[src/rtl/matrix_result_sender_if.sv]
`default_nettype none
// ============================================================================
// matrix_result_sender_if
// Load/done handshake plus transmitter request/busy signals for the sender.
// Revision: 1.0
// ============================================================================
interface matrix_result_sender_if #(
  parameter int N_ELEM = 9
);
  logic                  load;
  logic [8*N_ELEM-1:0]   c_flat;
  logic                  tx_busy;
  logic                  ready;
  logic                  tx_start;
  logic [7:0]            tx_data;
  logic [3:0]            byte_idx;
  logic                  done;
  logic                  err;

  // Sender side
  modport slave (
    input  load, c_flat, tx_busy,
    output ready, tx_start, tx_data, byte_idx, done, err
  );

  // Requester / transmitter side
  modport master (
    output load, c_flat, tx_busy,
    input  ready, tx_start, tx_data, byte_idx, done, err
  );
endinterface
`default_nettype wire

[src/rtl/matrix_result_sender.sv]
`default_nettype none
// ============================================================================
// matrix_result_sender
// Streams a captured 3x3 result matrix, one byte per UART frame, LSB-first.
// Optional MATRIX_TX_CHECKSUM_EN: appends a modulo-256 sum byte.
// Revision: 1.0
// ============================================================================
module matrix_result_sender #(
  parameter int N_ELEM      = 9,
  parameter int ACK_TIMEOUT = 1000000
) (
  input  logic                 clk,
  input  logic                 reset,
  matrix_result_sender_if.slave bus
);

  localparam int c_W = 8 * N_ELEM;
`ifdef MATRIX_TX_CHECKSUM_EN
  localparam logic [3:0] c_LAST = 4'(N_ELEM);
`else
  localparam logic [3:0] c_LAST = 4'(N_ELEM - 1);
`endif
  localparam bit          c_TO_EN   = (ACK_TIMEOUT != 0);
  localparam logic [19:0] c_TO_LAST = (ACK_TIMEOUT == 0) ? 20'd0 : 20'(ACK_TIMEOUT - 1);

  typedef enum logic [2:0] {
    S_IDLE = 3'd0,
    S_REQ  = 3'd1,
    S_WAIT = 3'd2,
    S_NEXT = 3'd3,
    S_DONE = 3'd4
  } state_t;

  state_t           r_state;
  logic [c_W-1:0]   r_shadow;
  logic [19:0]      r_cnt;
  logic             r_busy_meta;
  logic             r_busy_s;
  logic             r_busy_q;
  logic             r_ready;
  logic             r_tx_start;
  logic [7:0]       r_tx_data;
  logic [3:0]       r_byte_idx;
  logic             r_done;
  logic             r_err;
`ifdef MATRIX_TX_CHECKSUM_EN
  logic [7:0]       r_sum;
`endif

  logic             w_rise;
  logic             w_fall;
  logic             w_timeout;
  logic [6:0]       w_off;
  logic [7:0]       w_elem;
  logic [7:0]       w_byte;

  // tx_busy may come from the baud domain, so it is resynchronised first
  always_ff @(posedge clk or posedge reset) begin
    if (reset) begin
      r_busy_meta <= 1'b0;
      r_busy_s    <= 1'b0;
      r_busy_q    <= 1'b0;
    end else begin
      r_busy_meta <= bus.tx_busy;
      r_busy_s    <= r_busy_meta;
      r_busy_q    <= r_busy_s;
    end
  end

  assign w_rise    = r_busy_s & ~r_busy_q;
  assign w_fall    = ~r_busy_s & r_busy_q;
  assign w_timeout = c_TO_EN && (r_cnt == c_TO_LAST);
  assign w_off     = {r_byte_idx, 3'b000};
  assign w_elem    = r_shadow[w_off +: 8];
`ifdef MATRIX_TX_CHECKSUM_EN
  assign w_byte    = (r_byte_idx == c_LAST) ? r_sum : w_elem;
`else
  assign w_byte    = w_elem;
`endif

  always_ff @(posedge clk or posedge reset) begin
    if (reset) begin
      r_state    <= S_IDLE;
      r_shadow   <= '0;
      r_cnt      <= '0;
      r_ready    <= 1'b1;
      r_tx_start <= 1'b0;
      r_tx_data  <= 8'h00;
      r_byte_idx <= 4'd0;
      r_done     <= 1'b0;
      r_err      <= 1'b0;
`ifdef MATRIX_TX_CHECKSUM_EN
      r_sum      <= 8'h00;
`endif
    end else begin
      case (r_state)
        S_IDLE: begin
          r_done <= 1'b0;
          // ready is still low on the cycle after DONE, so load there is dropped
          if (bus.load && r_ready) begin
            r_shadow   <= bus.c_flat;
            r_byte_idx <= 4'd0;
            r_err      <= 1'b0;
            r_cnt      <= '0;
            r_ready    <= 1'b0;
`ifdef MATRIX_TX_CHECKSUM_EN
            r_sum      <= 8'h00;
`endif
            r_state    <= S_REQ;
          end else begin
            r_ready    <= 1'b1;
          end
        end
        S_REQ: begin
          if (w_rise) begin
            r_tx_start <= 1'b0;
`ifdef MATRIX_TX_CHECKSUM_EN
            r_sum      <= r_sum + r_tx_data;
`endif
            r_state    <= S_WAIT;
          end else if (w_timeout) begin
            r_err      <= 1'b1;
            r_tx_start <= 1'b0;
            r_ready    <= 1'b1;
            r_state    <= S_IDLE;
          end else begin
            r_tx_start <= 1'b1;
            r_tx_data  <= w_byte;
            r_cnt      <= r_cnt + 20'd1;
          end
        end
        S_WAIT: begin
          if (w_fall) begin
            r_state <= S_NEXT;
          end
        end
        S_NEXT: begin
          if (r_byte_idx == c_LAST) begin
            r_state    <= S_DONE;
          end else begin
            r_byte_idx <= r_byte_idx + 4'd1;
            r_cnt      <= '0;
            r_state    <= S_REQ;
          end
        end
        S_DONE: begin
          r_done  <= 1'b1;
          r_state <= S_IDLE;
        end
        default: begin
          r_state <= S_IDLE;
        end
      endcase
    end
  end

  assign bus.ready    = r_ready;
  assign bus.tx_start = r_tx_start;
  assign bus.tx_data  = r_tx_data;
  assign bus.byte_idx = r_byte_idx;
  assign bus.done     = r_done;
  assign bus.err      = r_err;

endmodule
`default_nettype wire

[src/flat_wrapper.sv]
// flat-port wrapper written by rule: the top's interface ports become plain ports
module matrix_result_sender_flat 
#(
  parameter int N_ELEM      = 9,
  parameter int ACK_TIMEOUT = 1000000
)
  (clk, reset, bus_load, bus_c_flat, bus_tx_busy, bus_ready, bus_tx_start, bus_tx_data, bus_byte_idx, bus_done, bus_err);
  matrix_result_sender_if #(.N_ELEM(N_ELEM)) bus_i ();
  input  logic clk;
  input  logic reset;
  input wire logic [$bits(bus_i.load)-1:0] bus_load;
  input wire logic [$bits(bus_i.c_flat)-1:0] bus_c_flat;
  input wire logic [$bits(bus_i.tx_busy)-1:0] bus_tx_busy;
  output wire logic [$bits(bus_i.ready)-1:0] bus_ready;
  output wire logic [$bits(bus_i.tx_start)-1:0] bus_tx_start;
  output wire logic [$bits(bus_i.tx_data)-1:0] bus_tx_data;
  output wire logic [$bits(bus_i.byte_idx)-1:0] bus_byte_idx;
  output wire logic [$bits(bus_i.done)-1:0] bus_done;
  output wire logic [$bits(bus_i.err)-1:0] bus_err;
  assign bus_i.load = bus_load;
  assign bus_i.c_flat = bus_c_flat;
  assign bus_i.tx_busy = bus_tx_busy;
  assign bus_ready = bus_i.ready;
  assign bus_tx_start = bus_i.tx_start;
  assign bus_tx_data = bus_i.tx_data;
  assign bus_byte_idx = bus_i.byte_idx;
  assign bus_done = bus_i.done;
  assign bus_err = bus_i.err;
  matrix_result_sender #(.N_ELEM(N_ELEM), .ACK_TIMEOUT(ACK_TIMEOUT)) u_core (.clk(clk), .reset(reset), .bus(bus_i));
endmodule
[config.mk]
export PLATFORM = asap7
export DESIGN_NAME = matrix_result_sender_flat
export DESIGN_NICKNAME = d
export VERILOG_FILES = /design/src/rtl/matrix_result_sender_if.sv /design/src/rtl/matrix_result_sender.sv /design/src/flat_wrapper.sv
export SDC_FILE = /design/constraint.sdc
export NUM_CORES = 1
export LEC_CHECK = 0
export BUFFER_PORTS_ARGS = -buffer_cell BUFx4_ASAP7_75t_R
export CORE_MARGIN = 1
export CORE_UTILIZATION = 63
export CORNER = BC
export DETAILED_ROUTE_END_ITERATION = 10
export PLACE_DENSITY_LB_ADDON = 0.12
export SLEW_MARGIN = 20
export SYNTH_ARGS = -nofsm -noshare
export SYNTH_HDL_FRONTEND = slang
export SYNTH_SLANG_ARGS = --single-unit
[constraint.sdc]
# times in ps, capacitances in fF
create_clock -name clk -period 470 [get_ports clk]
set_input_delay 47 -clock clk [delete_from_list [all_inputs] [get_ports clk]]
set_output_delay 47 -clock clk [all_outputs]
set_load 5 [all_outputs]
# [After elaboration in Yosys (flattened, before gate mapping)]
# Cells that the tools add are included.
[totals] reg_bits=114 in_bits=76 out_inout_bits=16
[classes] n_addsub=2 eq_ne=13 shifts=1 muxes=23 bitwise=6 n_reduce_logical=13
[ops] op="20-bit 2-to-1 mux" count=4
[ops] op="72-bit by 8-bit variable part select with 8-bit output" count=1
[ops] op="20-bit case mux with 3 select lines" count=1
[ops] op="20-bit by 1-bit adder with 20-bit output, second input constant" count=1
[ops] op="20-bit equality test, second input constant" count=1
[ops] op="3-bit 2-to-1 mux" count=5
[ops] op="3-bit case mux with 4 select lines" count=1
[ops] op="3-bit AND reduction" count=4
[ops] op="4-bit 2-to-1 mux" count=2
[ops] op="4-bit case mux with 2 select lines" count=1
[ops] op="3-bit by 2-bit equality test with 1-bit output, second input constant" count=2
[ops] op="1-bit 2-to-1 mux" count=6
[ops] op="2-bit by 1-bit inequality test with 1-bit output, second input constant" count=3
[ops] op="2-bit inequality test, second input constant" count=3
[ops] op="1-bit case mux with 2 select lines" count=3
[ops] op="2-bit nonzero test" count=3
[ops] op="5-bit AND reduction" count=1
[ops] op="4-bit by 1-bit adder with 4-bit output, second input constant" count=1
[ops] op="4-bit equality test, second input constant" count=1
[ops] op="1-bit NOT" count=4
[ops] op="4-bit AND reduction" count=1
[ops] op="3-bit by 1-bit equality test with 1-bit output, second input constant" count=1
[ops] op="3-bit equality test, second input constant" count=1
[ops] op="3-bit logical NOT" count=1
[ops] op="other kinds (5)" count=6

# [Longest topological paths before layout]
# Gate-level depths: netlist (run 1).
[depth] word_depth=4 ltp_mapped=8 depth_no_buf=6

# [Worst setup path before layout (run 1)]
# OpenSTA, ideal clock, no wires.
[synth_timing] kind="flip-flop to flip-flop" start="register u_core.r_cnt[0]" end="register u_core.r_cnt[17]" setup_time_ps=14.5 arrival_ps=231.8 path_slack_ps=223.6 stages_incl_launch_ff=7 path_cell_list="DFFASRHQNx1 > OR5x2 > OR4x2 > OR4x1 > AOI211x1 > XNOR2x2 > AND2x4"
[synth_via] elab_chain_len=4 word_cells_on_any_way=7
[synth_rtl] item="start: declaration" line="matrix_result_sender.sv:36" source="logic [19:0] r_cnt;"
[synth_rtl] item="start signal: assignment" line="matrix_result_sender.sv:129" source="r_cnt <= r_cnt + 20'd1;"
[synth_rtl] item="20-bit by 1-bit adder with 20-bit output" line="matrix_result_sender.sv:129"
[synth_rtl] item="20-bit 2-to-1 mux" line="matrix_result_sender.sv:121" source="end else if (w_timeout) begin"
[synth_rtl] item="20-bit 2-to-1 mux" line="matrix_result_sender.sv:115" source="if (w_rise) begin"
[synth_rtl] item="20-bit case mux with 3 select lines" line="matrix_result_sender.sv:96" source="case (r_state)"
# Several ways; a longest one is shown, not always the timed one. The select of a mux whose other input is x is not followed.
# A chain may end at the register's enable or synchronous reset.

# [Final worst setup path (run 1)]
[layout_timing] start="register u_core.r_ready, in the netlist u_core.bus.ready" end="register u_core.r_shadow[55]"
[layout_via] elab_chain_len=2
[layout_rtl] item="start: declaration" line="matrix_result_sender.sv:40" source="logic r_ready;"
[layout_rtl] item="start signal: assignment" line="matrix_result_sender.sv:86" source="r_ready <= 1'b1;"
[layout_rtl] item="start signal: assignment" line="matrix_result_sender.sv:105" source="r_ready <= 1'b0;"
[layout_rtl] item="start signal: assignment" line="matrix_result_sender.sv:111" source="r_ready <= 1'b1;"
[layout_rtl] item="1-bit logical AND" line="matrix_result_sender.sv:100" source="if (bus.load && r_ready) begin"
[layout_rtl] item="2-bit AND reduction (no line)"
[layout_rtl] item="end signal: assignment" line="matrix_result_sender.sv:101" source="r_shadow <= bus.c_flat;"
[layout_rtl] item="end: declaration" line="matrix_result_sender.sv:35" source="logic [c_W-1:0] r_shadow;"
# No other way between the ends.

==> results of run 1 <==
## power by group
group | leakage [uW] | total [uW] | switching [uW] | internal, uW
registers | 0.0135 | 660 | 101 | 559
clock network | 0.00528 | 474 | 156 | 318
logic | 0.0349 | 914 | 438 | 476
## worst max path at each step
stage | slack [ps] | endpoint | from | depth (start not counted)
6_report | 155 | u_core.r_shadow[55]$_DFFE_PP0P_ | u_core.bus.ready$_DFFE_PP1P_ | 6
5_1_grt | 169 | u_core.r_shadow[70]$_DFFE_PP0P_ | u_core.bus.ready$_DFFE_PP1P_ | 6
4_1_cts | 186 | bus_byte_idx[0] | u_core.bus.byte_idx[0]$_DFFE_PP0P_ | 3
3_5_place_dp | 189 | u_core.bus.byte_idx[3]$_DFFE_PP0P_ | u_core.bus.byte_idx[1]$_DFFE_PP0P_ | 6
3_3_place_gp | 195 | u_core.bus.byte_idx[3]$_DFFE_PP0P_ | u_core.bus.byte_idx[1]$_DFFE_PP0P_ | 6
2_1_floorplan | 126 | u_core.bus.ready$_DFFE_PP1P_ | reset | 1
## layout make-up
class	instances	area [um^2]
tie	114	4.99
sequential	114	43.2
fill	621	25.4
multi-input combinational	362	36.7
timing repair buffer	99	10.3
clock buffer	27	5.31
clock inverter	5	0.394
tap	84	2.45
inverter	66	2.90
## cell families (layout without fill, tap and decap cells)
logic type	Yosys count	after routing	share of synthesized area, %
AO/OA/AOI/OAI	217	217	26.7
XOR/XNOR	5	5	0.933
buffers and inverters	108	197	6.98
flip-flops	114	114	50.3
other	1	114	0.0509
AND/OR/NAND/NOR	140	140	15.0
## state kept, by name, indices dropped and copies added (netlist names)
| name | flops |
|---|---|
| u_core.r_busy_s | 1 |
| u_core.bus.tx_start | 1 |
| u_core.bus.byte_idx | 4 |
| u_core.r_state | 3 |
| u_core.r_shadow | 72 |
| u_core.bus.err | 1 |
| u_core.r_cnt | 20 |
| u_core.bus.ready | 1 |
| u_core.bus.done | 1 |
| u_core.bus.tx_data | 8 |
| u_core.r_busy_meta | 1 |
| u_core.r_busy_q | 1 |
## cell usage after synthesis (3+ instances only)
cell type,instances,area [um^2]
AOI211x1,4,0.700
NAND2x1,70,6.12
DFFASRHQNx1,114,43.2
OA22x2,8,1.17
OAI21x1,21,2.45
BUFx3,3,0.262
OR4x1,6,0.612
AO21x1,60,5.25
AND3x1,8,0.700
OR3x1,12,1.05
OR5x1,3,0.350
OR4x2,3,0.350
BUFx2,39,2.84
OA211x2,44,5.13
NOR2x1,12,1.05
INVx1,66,2.89
OA21x2,75,7.65
AND5x1,3,0.350
AND2x2,10,0.875
AND4x1,3,0.306
XNOR2x2,5,0.802
## per-stage QoR
step / instance area, um^2 / total power, uW / setup WS, ps / util (%) / cells
4_1_cts: 106 / 2040 / 186 / 80.7 / 870
3_5_place_dp: 100 / 1570 / 189 / 76.3 / 837
5_1_grt: 106 / 2110 / 169 / 80.7 / 871
2_1_floorplan: 90.8 / 1450 / 126 / - / 698
6_report: 106 / 2050 / 155 / 80.7 / 871
3_3_place_gp: 100 / 1550 / 195 / 76.3 / 837
## critical path: stages (launching register included)
cell,delay (ps)
DFFASRHQNx1,38
INVx1,16
AND2x2,49
NAND2x2,33
BUFx24,36
NAND2x1,33
OA21x2,20
## per-layer routing
layer / vias to the layer above / track usage [%] / share of wire, %
M4: 70 / 4.35 / 12
M6: 0 / 0 / 0
M3: 485 / 23.0 / 50
M1: 2266 / - / -
M5: 0 / 4.50 / 4.8
M7: - / 0 / 0
M2: 3396 / 27.7 / 33
==> out/results.tsv, run 1 <==
metric	value	unit
status	completed	
max-vdd-ir-drop	6.09	mV
syn_to_final_growth	23.7	%
clock_latency	62	ps
viasPerCell	7.14	
slew_headroom	32.6	%
hp-start	bus_c_flat[0]	
grt_overflow_total	0	
final_cell_mix	DFFASRHQNx1 (114), TIEHIx1 (114), BUFx4 (92)	
r2r-start	u_core.bus.ready$_DFFE_PP1P_	
post-cts-setup-buffer-count	0	
seq_area_frac_synth	50.3	%
cts_buffer_depth	2	
p_per_area	19300	nW/um^2
clk_pin_slew_worst_paths	11	ps
worstMarginPinSlew	216	ps
htree_levels	4	
grt_max_degree	102	
rsz0062_at_grt	no	
yosys.cell_types.count	32	
cts_resized	0	
fin_skew	4.00	ps
period_needed	315	ps
nNetsFinal	850	
holdWs	3.99	ps
cp_data_required_time	516	ps
ctsRootBufferMaster	BUFx4	
place.port_buffers	91	
start_util	65.2	%
drtAntennaViolNets	0	
grt_pass1_wl	2.80	mm
finalCritPeriodShare	67.1	%
leakagePower	0.0537	uW
routed-wl-m4	207	um
synth_warnings	1	
dieArea	187	um^2
rows	42	
reg2reg_slack	155	ps
top_level_ports	92	
drt_iter0_drc	203	
avgSynthCellArea	0.147	um^2
fp.dieW	13.7	um
grt.total_usage	12.0	%
wl_m3	863	um
finalHoldViolations	0	
tns	0	ps
drive_above_1_share	36.7	%
ys_seq_elements	114	
gp_congestion	0.581	
endpoint_kind	flip-flop	
clock_sinks	114	
cts_buffers	17	
core_area	132	um^2
synthCells	585	
syn-cell-area	85.9	um^2
critPathKind	flip-flop to flip-flop	
wl_m2	568	um
hold_class	primary input to flip-flop	
tritoncts	built	
antennaDiodeCount	0	
die_h	13.7	um
grt_pass1_vias	5784	
wl_per_cell	1.98	um
dr.pass1.iters	4	
synth_async_sr_flop_share	100	%
ys.flop_type	DFFASRHQNx1	
reg2regPathDepth	6	
wl	1.72	mm
cp_max_fo	101	
dp_hpwl	1.20	mm
hold_depth	2	
cap_violations	0	
drc_errors	0	
cp.arrival	361	ps
max_freq	3.17	GHz
slew_viol_final	0	
setup_viol	0	
holdPathEnd	u_core.r_shadow[0]$_DFFE_PP0P_	
r2r_end	u_core.r_shadow[55]$_DFFE_PP0P_	
cts_hold_buf	1	
routed-via-count	6217	
critPathLaunchType	flip-flop	
No activity file was read; power rests on OpenSTA's default activity.
==> run 2: changes to the inputs <==
--- a/config.mk
+++ b/config.mk
@@ -5,9 +5,10 @@
 export SDC_FILE = /design/constraint.sdc
 export NUM_CORES = 1
 export LEC_CHECK = 0
+export ABC_AREA = 1
 export BUFFER_PORTS_ARGS = -buffer_cell BUFx4_ASAP7_75t_R
 export CORE_MARGIN = 1
-export CORE_UTILIZATION = 63
+export CORE_UTILIZATION = 53
 export CORNER = BC
 export DETAILED_ROUTE_END_ITERATION = 10
 export PLACE_DENSITY_LB_ADDON = 0.12
==> constraint.sdc (replaced) <==
# times in ps, capacitances in fF
create_clock -name clk -period 270 [get_ports clk]
set_input_delay 27 -clock clk [delete_from_list [all_inputs] [get_ports clk]]
set_output_delay 27 -clock clk [all_outputs]
set_load 5 [all_outputs]
==> run 2 against run 1 <==
Global-route usage is 1.0 points lower; sequential power is 73% higher; total power is 69% higher; synthesized cell count is 16% higher; hold slack better by 1.9 ps; design area is 20% higher; flip-flop and latch count stayed put; clock power is 53% higher; critical path type is now flip-flop to primary output; via count is 17% higher; clock skew is 0.38 ps higher.
==> out/results.tsv, run 2 <==
metric	value	unit	change
dieArea	241	um^2	was 187 um^2
die_h	15.5	um	was 13.7 um
fp.dieW	15.5	um	was 13.7 um
reg2reg_slack	28	ps	was 155 ps
antennaDiodeCount	0		unchanged
cp_data_required_time	243	ps	was 516 ps
routed-wl-m4	195	um	was 207 um
wl_m3	1.15	mm	was 863 um
grt_overflow_total	0		unchanged
p_comb_share	46.1	%	was 44.6%
synth_async_sr_flop_share	100	%	unchanged
synthCells	679		was 585
cts_buffer_depth	2		unchanged
gp_congestion	0.575		was 0.581
drtAntennaViolNets	0		unchanged
clock_latency	62	ps	about the same
critPathLaunchType	flip-flop		unchanged
grt_pass1_vias	7148		was 5,784
finalCritPeriodShare	95.7	%	
wl_per_cell	1.85	um	was 1.98 um
p_sw	1330	uW	was 695 uW
swShare	38.7	%	was 33.9%
drc_errors	0		unchanged
rows	49		was 42
drt_iter0_drc	138		was 203
critPathKind	flip-flop to primary output		was flip-flop to flip-flop
syn-cell-area	96.9	um^2	was 85.9 um^2
clock_sinks	114		unchanged
synth_top_area_share	44.6	%	was 50.3%
period_needed	258	ps	
p_per_area	27000	nW/um^2	was 19,300 nW/um^2
top_layer_used	M5		unchanged
htree_levels	4		unchanged
syn_to_final_growth	32.0	%	was 23.7%
max_freq	3.87	GHz	
clk_pin_slew_worst_paths	11	ps	about the same
hold_class	primary input to flip-flop		unchanged
cts_hold_buf	148		was 1
synth_top_cell_by_area	DFFASRHQNx1		unchanged
grt.total_usage	11.0	%	was 12.0%
holdWs	5.85	ps	was 3.99 ps
dr.pass1.iters	4		unchanged
grt_pass1_wl	3.42	mm	was 2.80 mm
status	completed		unchanged
fin_skew	4.38	ps	was 4.00 ps
synth_common_cells	AO21x1 (138), DFFASRHQNx1 (114), NOR2x1 (107)		was DFFASRHQNx1 (114), OA21x2 (75), NAND2x1 (70)
final_cell_mix	BUFx2 (149), AO21x1 (138), DFFASRHQNx1 (114), TIEHIx1 (114), NOR2x1 (106)		was DFFASRHQNx1 (114), TIEHIx1 (114), BUFx4 (92)
core_area	178	um^2	was 132 um^2
nNetsFinal	1104		was 850
cts_buffers	17		unchanged
largest_reg_flops	72		unchanged
start_util	54.5	%	was 65.2%
drive_above_1_share	34.6	%	was 36.7%
cellInternalPower	2120	uW	was 1350 uW
seq_area_frac_synth	44.6	%	was 50.3%
cap_violations	0		unchanged
post-cts-setup-buffer-count	0		unchanged
max-vdd-ir-drop	7.66	mV	was 6.09 mV
ys_seq_elements	114		unchanged
ys.flop_type	DFFASRHQNx1		unchanged
viasPerCell	6.42		was 7.14
wl_m2	686	um	was 568 um
avgSynthCellArea	0.143	um^2	was 0.147 um^2
slew_headroom	61.2	%	was 32.6%
stdcell_count	1137		was 871
dp_cells	959		was 837
cts_resized	0		unchanged
finalHoldViolations	0		unchanged
ctsRootBufferMaster	BUFx4		unchanged
final_common_cell	BUFx2		
synth.most_common_cell	AO21x1		was DFFASRHQNx1
pwr-share-clk	21.0	%	was 23.1%
tns	0	ps	unchanged
setup_viol	0		unchanged
synth_warnings	1		unchanged
top_level_ports	92		unchanged
fillCellCount	877		was 621
dp_hpwl	1.46	mm	was 1.20 mm
routed-via-count	7303		was 6,217
slew_viol_final	0		unchanged
yosys.cell_types.count	30		was 32
grt_max_degree	41		was 102
endpoint_kind	primary output		was flip-flop
cp_max_fo	19		was 101
rsz0062_at_grt	no		unchanged
place.port_buffers	91		unchanged
tritoncts	built		unchanged
yosys-top-cells-area	DFFASRHQNx1 (45%), AO21x1 (12%), NOR2x1 (9.7%)		was DFFASRHQNx1 (50%), OA21x2 (8.9%), NAND2x1 (7.1%)
leakagePower	0.0639	uW	was 0.0537 uW
cp.arrival	231	ps	was 361 ps
regMostFlops	u_core.r_shadow		unchanged
fin_util	71.9	%	was 80.7%
wl	2.11	mm	was 1.72 mm
worstMarginPinSlew	124	ps	was 216 ps
p_seq_share	32.9	%	was 32.2%
-- run 2: layer usage --
layer | up-vias | track usage [%]
M1 | 2810 | -
M2 | 3961 | 22.5
M3 | 462 | 24.3
M4 | 70 | 3.33
M5 | 0 | 3.12
M6 | 0 | 0
M7 | - | 0
-- run 2: power groups by stage --
stage          sequential (uW)  combinational [uW]  clock (uW)
2_1_floorplan             1120                1360           0
3_3_place_gp              1140                1520           0
3_5_place_dp              1140                1540           0
4_1_cts                   1130                1590         729
5_1_grt                   1150                1660         750
6_report                  1140                1590         725
-- run 2: final timing paths --
kind	startpoint	end	cells past startpoint
max in group asynchronous	reset	u_core.r_shadow[15]$_DFFE_PP0P_	4
min reg2reg	u_core.r_busy_meta$_DFF_PP0_	u_core.r_busy_s$_DFF_PP0_	1
min in group asynchronous	reset	u_core.r_cnt[1]$_DFFE_PP0P_	3
min	bus_tx_busy	u_core.r_busy_meta$_DFF_PP0_	4
max	u_core.bus.byte_idx[1]$_DFFE_PP0P_	bus_byte_idx[1]	3
max reg2reg	u_core.r_state[2]$_DFFE_PP0P_	u_core.r_cnt[17]$_DFFE_PP0P_	6
-- run 2: cells by family (layout without fill, tap and decap cells) --
family / after synthesis / in the layout / share of synthesized area (%)
buf+inv: 98 / 345 / 6.63
flops: 114 / 114 / 44.6
compound gates: 229 / 229 / 23.2
simple gates: 227 / 227 / 23.9
other cells: 1 / 114 / 0.0451
xor+xnor: 10 / 10 / 1.65
-- run 2: stage by stage --
step	instance area, um^2	setup slack (ps)	power, uW
6_report	128	11.7	3450
5_1_grt	128	4.46	3560
4_1_cts	128	16.4	3450
3_5_place_dp	112	32.3	2680
3_3_place_gp	112	39.7	2660
2_1_floorplan	102	62.7	2480
-- run 2: critical path, cell delays in order, from the launching register on --
cell and delay, ps:
DFFASRHQNx1 42, BUFx3 29, INVx1 52, BUFx4 39
-- run 2: cell type report --
| cell class | count | area [um^2] | area share [%] |
|---|---|---|---|
| flip-flops and latches | 114 | 43.2 | 33.8 |
| well taps | 98 | 2.86 | 2.23 |
| repair buffers | 258 | 22.1 | 17.3 |
| multi-input cells | 466 | 47.3 | 37.0 |
| clock inverters | 8 | 0.642 | 0.502 |
| tie cells | 114 | 4.99 | 3.90 |
| inverters | 57 | 2.62 | 2.05 |
| clock buffers | 22 | 4.20 | 3.28 |
==> run 3: changes to the inputs <==
--- a/config.mk
+++ b/config.mk
@@ -12,7 +12,6 @@
 export CORNER = BC
 export DETAILED_ROUTE_END_ITERATION = 10
 export PLACE_DENSITY_LB_ADDON = 0.12
-export SLEW_MARGIN = 20
 export SYNTH_ARGS = -nofsm -noshare
 export SYNTH_HDL_FRONTEND = slang
 export SYNTH_SLANG_ARGS = --single-unit
==> constraint.sdc (replaced) <==
# times in ps, capacitances in fF
create_clock -name clk -period 212 [get_ports clk]
set_input_delay 21.2 -clock clk [delete_from_list [all_inputs] [get_ports clk]]
set_output_delay 21.2 -clock clk [all_outputs]
set_load 5 [all_outputs]
==> run 3 against run 2 <==
Routed wire length up 8.3%; final cell count is 8.5% higher; first-iteration DRC count rose by 77%; sequential share of layout area fell by 2.2 points; register-to-register slack worse by 22 ps; global-route usage grew 0.50 points; worst setup slack lost 5.1 ps; die area did not move; total power up 36%; utilization increased by 4.9 points; flip-flop and latch count did not move; largest cell class unchanged.
==> out/results.tsv, run 3 (synthesized netlist as in run 2, its figures left out) <==
metric	value	unit	change
status	completed		unchanged
drive_above_1_share	40.2	%	was 34.6%
cp_data_required_time	266	ps	was 243 ps
clock_sinks	114		unchanged
m3_usage	25.6	%	was 24.3%
routed-via-count	7868		was 7,303
critPathLaunchType	flip-flop		unchanged
hold_class	primary input to flip-flop		unchanged
place.port_buffers	91		unchanged
max-vdd-ir-drop	10.5	mV	was 7.66 mV
drtAntennaViolNets	0		unchanged
top_usage_layer	M3		unchanged
cp.arrival	259	ps	was 231 ps
rows	49		unchanged
final_common_cell	BUFx2		unchanged
largest_reg_flops	72		unchanged
endpoint_kind	flip-flop		was primary output
clk_pin_slew_worst_paths	11	ps	about the same
htree_levels	4		unchanged
period_needed	205	ps	
regMostFlops	u_core.r_shadow		unchanged
slew_viol_final	0		unchanged
cp_slowest_stage_delay	53	ps	was 52 ps
tritoncts	built		unchanged
nNetsFinal	1199		was 1,104
wl_per_cell	1.85	um	about the same
cts_buffer_depth	2		unchanged
slew_headroom	56.6	%	was 61.2%
cp_cell_sequence	NOR2x2 -> NAND2x2 -> INVx1 -> NAND3x1 -> NOR3x1 -> BUFx3 -> OAI21x1 -> OAI21x1		was BUFx3 -> INVx1 -> BUFx4
core_area	178	um^2	unchanged
critPathKind	flip-flop to flip-flop		was flip-flop to primary output
fin_util	76.8	%	was 71.9%
fp.dieW	15.5	um	unchanged
drc_errors	0		unchanged
cp_max_fo	12		was 19
final_cell_mix	BUFx2 (213), AO21x1 (138), DFFASRHQNx1 (114), TIEHIx1 (114), NOR2x1 (106)		was BUFx2 (149), AO21x1 (138), DFFASRHQNx1 (114), TIEHIx1 (114), NOR2x1 (106)
worstMarginPinSlew	139	ps	was 124 ps
dr.pass1.iters	4		unchanged
clock_latency	63	ps	was 62 ps
dp_cells	984		was 959
wl_m3	1.25	mm	was 1.15 mm
dieArea	241	um^2	unchanged
stdcell_count	1234		was 1,137
ctsRootBufferMaster	BUFx4		unchanged
viasPerCell	6.38		was 6.42
antennaDiodeCount	0		unchanged
syn_to_final_growth	41.0	%	was 32.0%
top_level_ports	92		unchanged
fin_skew	5.22	ps	was 4.38 ps
p_total	4700	uW	was 3450 uW
cts_buffers	17		unchanged
gr-usage-m2	23.6	%	was 22.5%
final_cell_area	137	um^2	was 128 um^2
wl	2.28	mm	was 2.11 mm
cpMostUsedCell	OAI21x1		
routed-wl-m4	201	um	was 195 um
reg2reg_slack	7	ps	was 28 ps
dp_hpwl	1.50	mm	was 1.46 mm
leakagePower	0.0713	uW	was 0.0639 uW
use_m4	3.13	%	was 3.33%
grt_overflow_total	0		unchanged
rsz0062_at_grt	no		unchanged
setup_viol	0		unchanged
grt_pass1_vias	7581		was 7,148
wl_m2	739	um	was 686 um
finalCritPeriodShare	96.9	%	
gp_congestion	0.626		was 0.575
grt_pass1_wl	3.59	mm	was 3.42 mm
cap_violations	0		unchanged
drt_iter0_drc	244		was 138
die_h	15.5	um	unchanged
start_util	54.5	%	unchanged
finalHoldViolations	0		unchanged
grt.total_usage	11.5	%	was 11.0%
grt_max_degree	55		was 41
dpl_cell_area	115	um^2	was 112 um^2
max_freq	4.87	GHz	
tns	0	ps	unchanged
p_per_area	34400	nW/um^2	was 27,000 nW/um^2
cp_slowest_cell	DFFASRHQNx1		was INVx1
[run 3: cell type report]
cell class / instances / area [um^2]
fillers: 796 / 41.2
clock buffers: 20 / 3.85
flip-flops and latches: 114 / 43.2
clock inverters: 12 / 1.59
inverters: 57 / 2.67
multi-input cells: 466 / 47.3
tie cells: 114 / 4.99
well taps: 98 / 2.86
repair buffers: 353 / 30.2
[run 3: power by group]
group | internal [uW] | switching, uW
clock | 543 | 403
combinational | 1130 | 1180
sequential | 1200 | 243
total | 2870 | 1820
[run 3: critical path, delay by kind of cell, from the launching register on]
kind	cells	cell delay (ps)
AOI/OAI and AO/OA	2	29
DFF	1	53
and+or+nand+nor	4	72
buffers and inverters	2	37
[run 3: metal layers]
| layer | up-vias | share of wire, % |
|---|---|---|
| M3 | 500 | 55 |
| M5 | 0 | 3.9 |
| M6 | 0 | 0 |
| M4 | 83 | 8.8 |
| M2 | 4284 | 32 |
| M7 | - | 0 |
| M1 | 3001 | - |
[run 3: through the flow]
stage / hold slack [ps] / setup slack [ps]
2_1_floorplan: 11.2 / 4.66
3_3_place_gp: 27.5 / 9.52
3_5_place_dp: 27.5 / 4.96
4_1_cts: 0.0249 / 2.78
5_1_grt: 0.0871 / 0.750
6_report: 2.35 / 6.59
[run 3: worst paths after layout]
path | from | endpoint | cells past startpoint
min in group asynchronous | reset | u_core.r_busy_meta$_DFF_PP0_ | 4
max in group asynchronous | reset | u_core.r_shadow[42]$_DFFE_PP0P_ | 5
hold reg to reg | u_core.r_busy_meta$_DFF_PP0_ | u_core.r_busy_s$_DFF_PP0_ | 1
hold / removal | bus_c_flat[19] | u_core.r_shadow[19]$_DFFE_PP0P_ | 4
setup reg to reg | u_core.r_cnt[0]$_DFFE_PP0P_ | u_core.r_cnt[15]$_DFFE_PP0P_ | 8
setup / recovery | u_core.r_cnt[0]$_DFFE_PP0P_ | u_core.r_cnt[15]$_DFFE_PP0P_ | 8
[run 3: timing repair]
action / CTS / global route
gates resized for setup: 5 / 4
setup buffers: 1 / 5
endpoints found under the hold margin: 91 / 31
pin swaps: 0 / 0
hold buffers: 181 / 31
setup endpoints to repair: 2 / 39
